**src/rtl/led_effect_gen.sv**
```systemverilog
// LED pattern generator: prescaled step tick driving bounce, rotate, bar-fill and blink
// effects across N_LEDS outputs, with runtime effect and speed selection.
module led_effect_gen #(
    parameter int unsigned N_LEDS   = 7,
    parameter int unsigned TICK_DIV = 12500000,
    parameter int unsigned DIV_W    = 27
) (
    input  logic              clk_50M,
    input  logic              rst_n,
    input  logic              switch,
    input  logic [1:0]        mode,
    input  logic [1:0]        speed,
    output logic [N_LEDS-1:0] leds,
    output logic              step
);

    localparam int unsigned PosW = $clog2(N_LEDS + 1);

    localparam logic [PosW-1:0]   PosZero = '0;
    localparam logic [PosW-1:0]   PosOne  = PosW'(1);
    localparam logic [PosW-1:0]   LastPos = PosW'(N_LEDS - 1);
    localparam logic [PosW-1:0]   FullPos = PosW'(N_LEDS);
    localparam logic [DIV_W-1:0]  DivBase = DIV_W'(TICK_DIV);
    localparam logic [DIV_W-1:0]  CntOne  = DIV_W'(1);
    localparam logic [N_LEDS-1:0] LedOne  = N_LEDS'(1);
    localparam logic [N_LEDS:0]   FillOne = (N_LEDS + 1)'(1);

    localparam logic [1:0] ModeBounce = 2'd0;
    localparam logic [1:0] ModeRotate = 2'd1;
    localparam logic [1:0] ModeFill   = 2'd2;
    localparam logic [1:0] ModeBlink  = 2'd3;

    logic [DIV_W-1:0]  cnt_q, cnt_d;
    logic [PosW-1:0]   pos_q, pos_d;
    logic              dir_q, dir_d;     // 0 = up, 1 = down
    logic              phase_q, phase_d;
    logic [1:0]        mode_q;
    logic              en_q;
    logic [N_LEDS-1:0] leds_q, leds_d;
    logic              step_q, step_d;

    logic [DIV_W-1:0]  period;
    logic [DIV_W-1:0]  last_cnt;
    logic              restart;
    logic              tick;

    // LED image for a given effect and state; the fill mask is built one bit wider so that
    // pos == N_LEDS yields all ones without overflowing.
    function automatic logic [N_LEDS-1:0] pattern(input logic [1:0]      m,
                                                   input logic [PosW-1:0] p,
                                                   input logic            ph);
        logic [N_LEDS:0] mask;
        mask = (FillOne << p) - FillOne;
        unique case (m)
            ModeBounce, ModeRotate: pattern = LedOne << p;
            ModeFill:               pattern = N_LEDS'(mask);
            default:                pattern = ph ? '0 : '1;
        endcase
    endfunction

    // Prescaler period and tick; >= catches a speed change that shortened the period.
    always_comb begin
        period   = DivBase >> speed;
        last_cnt = period - CntOne;
        tick     = (cnt_q >= last_cnt);
        restart  = !en_q || (mode != mode_q);
    end

    // Next-state: hold, restart on enable/mode change, or advance the effect on a tick.
    always_comb begin
        cnt_d   = cnt_q;
        pos_d   = pos_q;
        dir_d   = dir_q;
        phase_d = phase_q;
        step_d  = 1'b0;
        if (!switch || restart) begin
            cnt_d   = '0;
            pos_d   = PosZero;
            dir_d   = 1'b0;
            phase_d = 1'b0;
        end else if (tick) begin
            cnt_d  = '0;
            step_d = 1'b1;
            unique case (mode)
                ModeBounce: begin
                    if (!dir_q) begin
                        pos_d = pos_q + PosOne;
                        if (pos_d == LastPos) dir_d = 1'b1;
                    end else begin
                        pos_d = pos_q - PosOne;
                        if (pos_d == PosZero) dir_d = 1'b0;
                    end
                end
                ModeRotate: pos_d = (pos_q == LastPos) ? PosZero : pos_q + PosOne;
                ModeFill: begin
                    if (!dir_q) begin
                        pos_d = pos_q + PosOne;
                        if (pos_d == FullPos) dir_d = 1'b1;
                    end else begin
                        pos_d = pos_q - PosOne;
                        if (pos_d == PosZero) dir_d = 1'b0;
                    end
                end
                default: phase_d = ~phase_q;
            endcase
        end else begin
            cnt_d = cnt_q + CntOne;
        end
        leds_d = switch ? pattern(mode, pos_d, phase_d) : '0;
    end

    // State and registered outputs.
    always_ff @(posedge clk_50M or negedge rst_n) begin
        if (!rst_n) begin
            cnt_q   <= '0;
            pos_q   <= '0;
            dir_q   <= 1'b0;
            phase_q <= 1'b0;
            mode_q  <= 2'd0;
            en_q    <= 1'b0;
            leds_q  <= '0;
            step_q  <= 1'b0;
        end else begin
            cnt_q   <= cnt_d;
            pos_q   <= pos_d;
            dir_q   <= dir_d;
            phase_q <= phase_d;
            mode_q  <= mode;
            en_q    <= switch;
            leds_q  <= leds_d;
            step_q  <= step_d;
        end
    end

    assign leds = leds_q;
    assign step = step_q;

endmodule

```
**config.mk**
```make
export PLATFORM = ihp-sg13g2
export DESIGN_NAME = led_effect_gen
export DESIGN_NICKNAME = d
export VERILOG_FILES = /design/src/rtl/led_effect_gen.sv
export SDC_FILE = /design/constraint.sdc
export NUM_CORES = 1
export LEC_CHECK = 0
export ABC_CLOCK_PERIOD_IN_PS = 2200
export BUFFER_PORTS_ARGS = -buffer_cell sg13g2_buf_2
export CAP_MARGIN = 20
export CORE_MARGIN = 24
export CORE_UTILIZATION = 31
export CTS_CLUSTER_SIZE = 7
export DETAILED_ROUTE_END_ITERATION = 10
export HOLD_SLACK_MARGIN = 0.12
export PLACE_DENSITY_LB_ADDON = 0.1
export SLEW_MARGIN = 0
export SYNTH_ARGS = -nofsm -noshare
export SYNTH_HDL_FRONTEND = slang
export SYNTH_SLANG_ARGS = --single-unit
```
**constraint.sdc**
```tcl
create_clock -name clk_50M -period 2.2 [get_ports clk_50M]
set_input_delay 0.11 -clock clk_50M [delete_from_list [all_inputs] [get_ports clk_50M]]
set_output_delay 0.11 -clock clk_50M [all_outputs]
set_load 0.01 [all_outputs]
```
==> results of run 1 <==
final timing paths:
path / slack, ns / end / startpoint
worst min register to register: 0.33 / cnt_q[0]$_DFF_PN0_ / cnt_q[0]$_DFF_PN0_
max in group asynchronous: 1.56 / cnt_q[9]$_DFF_PN0_ / rst_n
min in group clk_50M: 0.33 / cnt_q[0]$_DFF_PN0_ / cnt_q[0]$_DFF_PN0_
worst min-delay path: 0.13 / cnt_q[16]$_DFF_PN0_ / rst_n
worst max register to register: 0.33 / leds[4]$_DFF_PN0_ / cnt_q[21]$_DFF_PN0_
worst max-delay path: 0.33 / leds[4]$_DFF_PN0_ / cnt_q[21]$_DFF_PN0_
power breakdown:
| group | switching (uW) | total (uW) | internal (uW) |
|---|---|---|---|
| Sequential | 1.95 | 990 | 988 |
| Clock | 168 | 319 | 150 |
| Combinational | 39.2 | 63.0 | 23.8 |
final cells by class:
type	instances	area, um^2
Sequential cell	40	1960
Fill cell	942	9450
Timing Repair Buffer	37	327
Inverter	13	72.6
Clock buffer	9	131
Multi-Input combinational cell	226	2290
repair_timing:
action                    4_1_cts  5_1_grt
hold endpoints to repair        6        0
setup buffers                   0        0
gates resized for setup         0        0
hold buffers                    3        0
layer usage:
metal	up-vias	wire length (um)	global-route usage	part of all wire
Metal1	1082	-	-	-
Metal2	949	3710	0.0879	0.47
Metal3	21	4110	0.0728	0.52
Metal4	0	47	0	0.0060
Metal5	-	0	0	0
layout by cell type (no fill, tap or decap), drive strengths merged, types with 6 or more instances in the layout:
cell type  instances
nor2              47
buf               43
dfrbpq            40
nand2             25
xnor2             17
a21oi             17
o21ai             15
xor2              13
inv               13
nand3             10
nor2b              9
and2               8
nor3               8
a21o               7
nand2b             7
a22oi              6
or2                6
nand4              6
state kept, by name, indices dropped and copies added (netlist names):
signal / cells
cnt_q: 24
leds: 7
pos_q: 3
mode_q: 2
dir_q: 1
en_q: 1
phase_q: 1
step: 1
cells by family (layout without fill, tap and decap cells):
kind of cell           after synthesis  count (layout)  synth area share
AO/OA/AOI/OAI                       50              50             0.115
buffers and inverters               28              59            0.0750
XOR/XNOR                            30              30            0.0948
flip-flops                          40              40             0.427
multiplexers                         5               5            0.0197
AND/OR/NAND/NOR                    141             141             0.269
per-stage QoR:
stage / util / worst slack [ns] / hold slack (ns)
global placement: 0.323 / 0.303 / 0.208
detailed placement: 0.323 / 0.279 / 0.211
floorplan: - / 0.637 / 0.142
global route: 0.336 / 0.128 / 0.127
finish: 0.336 / 0.326 / 0.133
CTS: 0.336 / 0.308 / 0.138
==> results.sh, run 1 <==
export IMPL_drv_fanout=0
export IMPL_dp_hpwl_um=5910
export IMPL_stdcell_count=325
export IMPL_nWellTaps=0
export IMPL_ys_types=36
export IMPL_cpMaxStageDelayCell="dfrbpq_1"
export IMPL_required_ns=2.31
export IMPL_maxSlewHeadroom=0.889
export IMPL_synthCells=294
export IMPL_cts_tree="built"
export IMPL_synth_area_leaders="dfrbpq_1 43%, nor2_1 7.4%, xnor2_1 5.4%, xor2_1 4.1%, nand2_1 3.9%"
export IMPL_cp_depth=10
export IMPL_synth_area_per_cell_um2=15.6
export IMPL_yosys_warnings=1
export IMPL_yosys_top_cells_count="47 x nor2_1, 40 x dfrbpq_1, 25 x nand2_1"
export IMPL_n_antenna_cell=0
export IMPL_synth_seq_cells=40
export IMPL_cts_buffers_inserted=9
export IMPL_ys_seq_area_frac=0.427
export IMPL_track_usage=0.0399
export IMPL_core_um2=14200
export IMPL_rsz0062_at_grt="no"
export IMPL_area_growth_pct=4.03
export IMPL_dr_pass1_iters=4
export IMPL_critPathMaxStageDelay_ns=0.26
export IMPL_worst_pin_slew_ns=0.278
export IMPL_dieArea_um2=28800
export IMPL_grt_pass1_vias=2228
export IMPL_synth_top_cell_area_share=0.427
export IMPL_syn_num_nets=301
export IMPL_avgViaCountPerCell=6.31
export IMPL_htreeDepth=3
export IMPL_cp_arrival_ns=1.99
export IMPL_finalCritPeriodShare=0.852
export IMPL_critPathLaunchType="register"
export IMPL_fin_crit_ns=1.87
export IMPL_cts_reportedPaths_clkPinSlew_ns=0.05
export IMPL_wl_um=7870
export IMPL_synth_area_um2=4590
export IMPL_max_vdd_ir_drop_mv=2.91
export IMPL_ant_nets=0
export IMPL_critPathKind="reg -> reg"
export IMPL_clkLatencyLatePin_ns=0.23
export IMPL_fin_nets=334
export IMPL_routed_via_count=2052
export IMPL_drt_iter0_drc=112
export IMPL_hold_viol=0
export IMPL_grt_overflow=0
export IMPL_yosysTopAreaCell="dfrbpq_1"
export IMPL_gp_congestion=0.479
export IMPL_fin_total_pwr_uw=1370
export IMPL_port_buffer_count=14
export IMPL_drc_errors=0
export IMPL_die_height_um=170
export IMPL_row_count=31
export IMPL_dp_cells=313
export IMPL_grt_first_pass_wirelength_um=13200
export IMPL_root_buffer="buf_4"
export IMPL_fin_area_um2=4780
export IMPL_synth_most_common_cell="nor2_1"
export IMPL_status="completed"
export IMPL_wire_per_inst_um=24.2
export IMPL_cap_viol_max_count=0
export IMPL_critPathTopFamily="compound AO/OA/AOI/OAI gates"
export IMPL_place_area_um2=4600
export IMPL_drive_gt1_frac=0.105
export IMPL_p_per_area_nw_per_um2=287
export IMPL_grt_max_degree=9
export IMPL_slew_violations=0
export IMPL_clock_sinks=40
export IMPL_setup_viol=0
export IMPL_ys_flop_type="dfrbpq_1"
export IMPL_min_path_type="in -> async"
export IMPL_p_leak_uw=0.606
export IMPL_reg2regPathDepth=10
export IMPL_antenna_found_initial=0
export IMPL_worst_path_max_fanout=8
export IMPL_ioPinCount=15
export IMPL_crit_path_cell_trace="xor2_1, nand3b_1, a221oi_1, nand2b_1, o21ai_1, buf_2, o21ai_1, a21o_1, a221oi_1, or3_1"
export IMPL_skew_ns=0.00817
export IMPL_crit_buf_inv=1
export IMPL_die_w_um=170
export IMPL_cp_end_kind="register"
export IMPL_cts_max_path_buffers=2
export IMPL_fin_setup_tns_ns=0
export IMPL_initial_utilization=0.323
export IMPL_fmaxAchievable_ghz=0.534
Power figures use the tool's default switching activity.
==> inputs of run 2 (changes only) <==
- ABC_CLOCK_PERIOD_IN_PS: 2200 -> 2130
- CTS_BUF_LIST: default -> sg13g2_buf_16
- clock period: 2.2 -> 2.13 ns (I/O delays scaled with it)
==> results.sh, run 2 (same netlist as run 1, synthesis figures left out) <==
export IMPL_status="completed"
export IMPL_dr_pass1_iters=4
export IMPL_initial_utilization=0.323
export IMPL_ioPinCount=15
export IMPL_grt_max_degree=9
export IMPL_comb_power_share=0.034
export IMPL_switchingPower_uw=284
export IMPL_grt_pass1_vias=2194
export IMPL_drv_fanout=0
export IMPL_drc_errors=0
export IMPL_fin_crit_ns=1.79
export IMPL_clockPowerShare=0.439
export IMPL_cts_resized=0
export IMPL_routed_via_count=1992
export IMPL_maxSlewHeadroom=0.905
export IMPL_layout_common_cells="47 x nor2_1, 40 x dfrbpq_1, 25 x nand2_1, 21 x buf_1, 17 x xnor2_1"
export IMPL_crit_path_cell_trace="and3_2, nand4_1, or2_1, nor3_2, nor2b_2, and4_1, and2_1, xnor2_1, nor2_1"
export IMPL_cap_viol_max_count=0
export IMPL_stdcell_count=327
export IMPL_drt_iter0_drc=72
export IMPL_cts_max_path_buffers=2
export IMPL_grtUsagemetal2=0.0858
export IMPL_ant_nets=0
export IMPL_postLayoutCoreUtil=0.356
export IMPL_top_register="cnt_q"
export IMPL_worst_pin_slew_ns=0.239
export IMPL_wire_per_inst_um=23.8
export IMPL_mostFrequentLayoutCell="nor2_1"
export IMPL_largest_reg_flops=24
export IMPL_clkLatencyLatePin_ns=0.16
export IMPL_slew_violations=0
export IMPL_grt_overflow=0
export IMPL_dp_slack_ns=0.318
export IMPL_dp_cells=315
export IMPL_antenna_found_initial=0
export IMPL_grt_first_pass_wirelength_um=13100
export IMPL_cts_buffers_inserted=9
export IMPL_cts_tree="built"
export IMPL_port_buffer_count=14
export IMPL_pwr_share_seq=0.528
export IMPL_die_height_um=170
export IMPL_cp_arrival_ns=1.83
export IMPL_area_growth_pct=10.3
export IMPL_required_ns=2.17
export IMPL_root_buffer="buf_16"
export IMPL_critPathTopFamily="simple AND/OR/NAND/NOR gates"
export IMPL_row_count=31
export IMPL_p_leak_uw=0.591
export IMPL_fmaxAchievable_ghz=0.559
export IMPL_worst_path_max_fanout=6
export IMPL_finalCritPeriodShare=0.840
export IMPL_nWellTaps=0
export IMPL_clock_sinks=40
export IMPL_die_w_um=170
export IMPL_switching_share=0.146
export IMPL_fin_nets=336
export IMPL_dp_hpwl_um=6000
export IMPL_critPathKind="reg -> reg"
export IMPL_p_per_area_nw_per_um2=384
export IMPL_skew_ns=0.00237
export IMPL_fin_ws_ns=0.341
export IMPL_wl_um=7790
export IMPL_p_int_uw=1660
export IMPL_min_path_type="in -> async"
export IMPL_critPathMaxStageDelay_ns=0.23
export IMPL_cp_end_kind="register"
export IMPL_cts_reportedPaths_clkPinSlew_ns=0.02
export IMPL_crit_buf_inv=0
export IMPL_max_vdd_ir_drop_mv=7.69
export IMPL_rsz0062_at_grt="no"
export IMPL_drive_gt1_frac=0.0979
export IMPL_setup_viol=0
export IMPL_dieArea_um2=28800
export IMPL_core_um2=14200
export IMPL_hold_viol=0
export IMPL_n_antenna_cell=0
export IMPL_htreeDepth=3
export IMPL_fin_setup_tns_ns=0
export IMPL_gp_congestion=0.480
export IMPL_metal4_usage=0
export IMPL_cpMaxStageDelayCell="dfrbpq_1"
export IMPL_metal3_usage=0.0737
export IMPL_critPathLaunchType="register"
export IMPL_grt_busiest_layer="Metal2"
export IMPL_avgViaCountPerCell=6.09
export IMPL_track_usage=0.0396
export IMPL_fin_total_pwr_uw=1950
run 2: changes by cell type in the layout (fill, tap and decap cells not counted):
cell    change
buf_16      +9
buf_4       -9
buf_1       +4
buf_2       -2
run 2: final cells by class:
class                           instances  area [um^2]
Fill cell                             950         9160
Multi-Input combinational cell        226         2290
Sequential cell                        40         1960
Clock buffer                            9          408
Timing Repair Buffer                   39          337
Inverter                               13         72.6
run 2: power by group through the flow:
| stage | Sequential (uW) | Clock (uW) | Combinational [uW] |
|---|---|---|---|
| 3_5_place_dp | 1030 | 0 | 63.5 |
| 2_1_floorplan | 1040 | 0 | 41.3 |
| 4_1_cts | 1030 | 868 | 67.4 |
| 3_3_place_gp | 1030 | 0 | 64.7 |
| 6_report | 1030 | 854 | 65.5 |
| 5_1_grt | 1030 | 900 | 74.9 |
run 2: metal layers:
metal / vias to the layer above / wire length [um]
Metal5: - / 0
Metal4: 0 / 28
Metal3: 8 / 4060
Metal2: 895 / 3700
Metal1: 1089 / -
run 2: metrics by stage:
step	area, um^2	hold WS, ns
floorplan	4590	0.139
global placement	4610	0.223
detailed placement	4610	0.227
CTS	5070	0.181
global route	5070	0.184
finish	5070	0.179
run 2: final timing paths:
check,start,end,slack (ns),cells past startpoint
worst max-delay path,cnt_q[0]$_DFF_PN0_,cnt_q[22]$_DFF_PN0_,0.34,9
worst min-delay path,rst_n,mode_q[0]$_DFF_PN0_,0.18,1
worst max register to register,cnt_q[0]$_DFF_PN0_,cnt_q[22]$_DFF_PN0_,0.34,9
worst min register to register,cnt_q[0]$_DFF_PN0_,cnt_q[0]$_DFF_PN0_,0.32,1
max in group asynchronous,rst_n,leds[1]$_DFF_PN0_,1.47,3
min in group clk_50M,cnt_q[0]$_DFF_PN0_,cnt_q[0]$_DFF_PN0_,0.32,1
run 2: what timing repair did:
| action | CTS | global route |
|---|---|---|
| setup buffers | 0 | 0 |
| hold buffers | 3 | 0 |
| endpoints found under the setup margin | 0 | 0 |
| hold endpoints to repair | 3 | 0 |
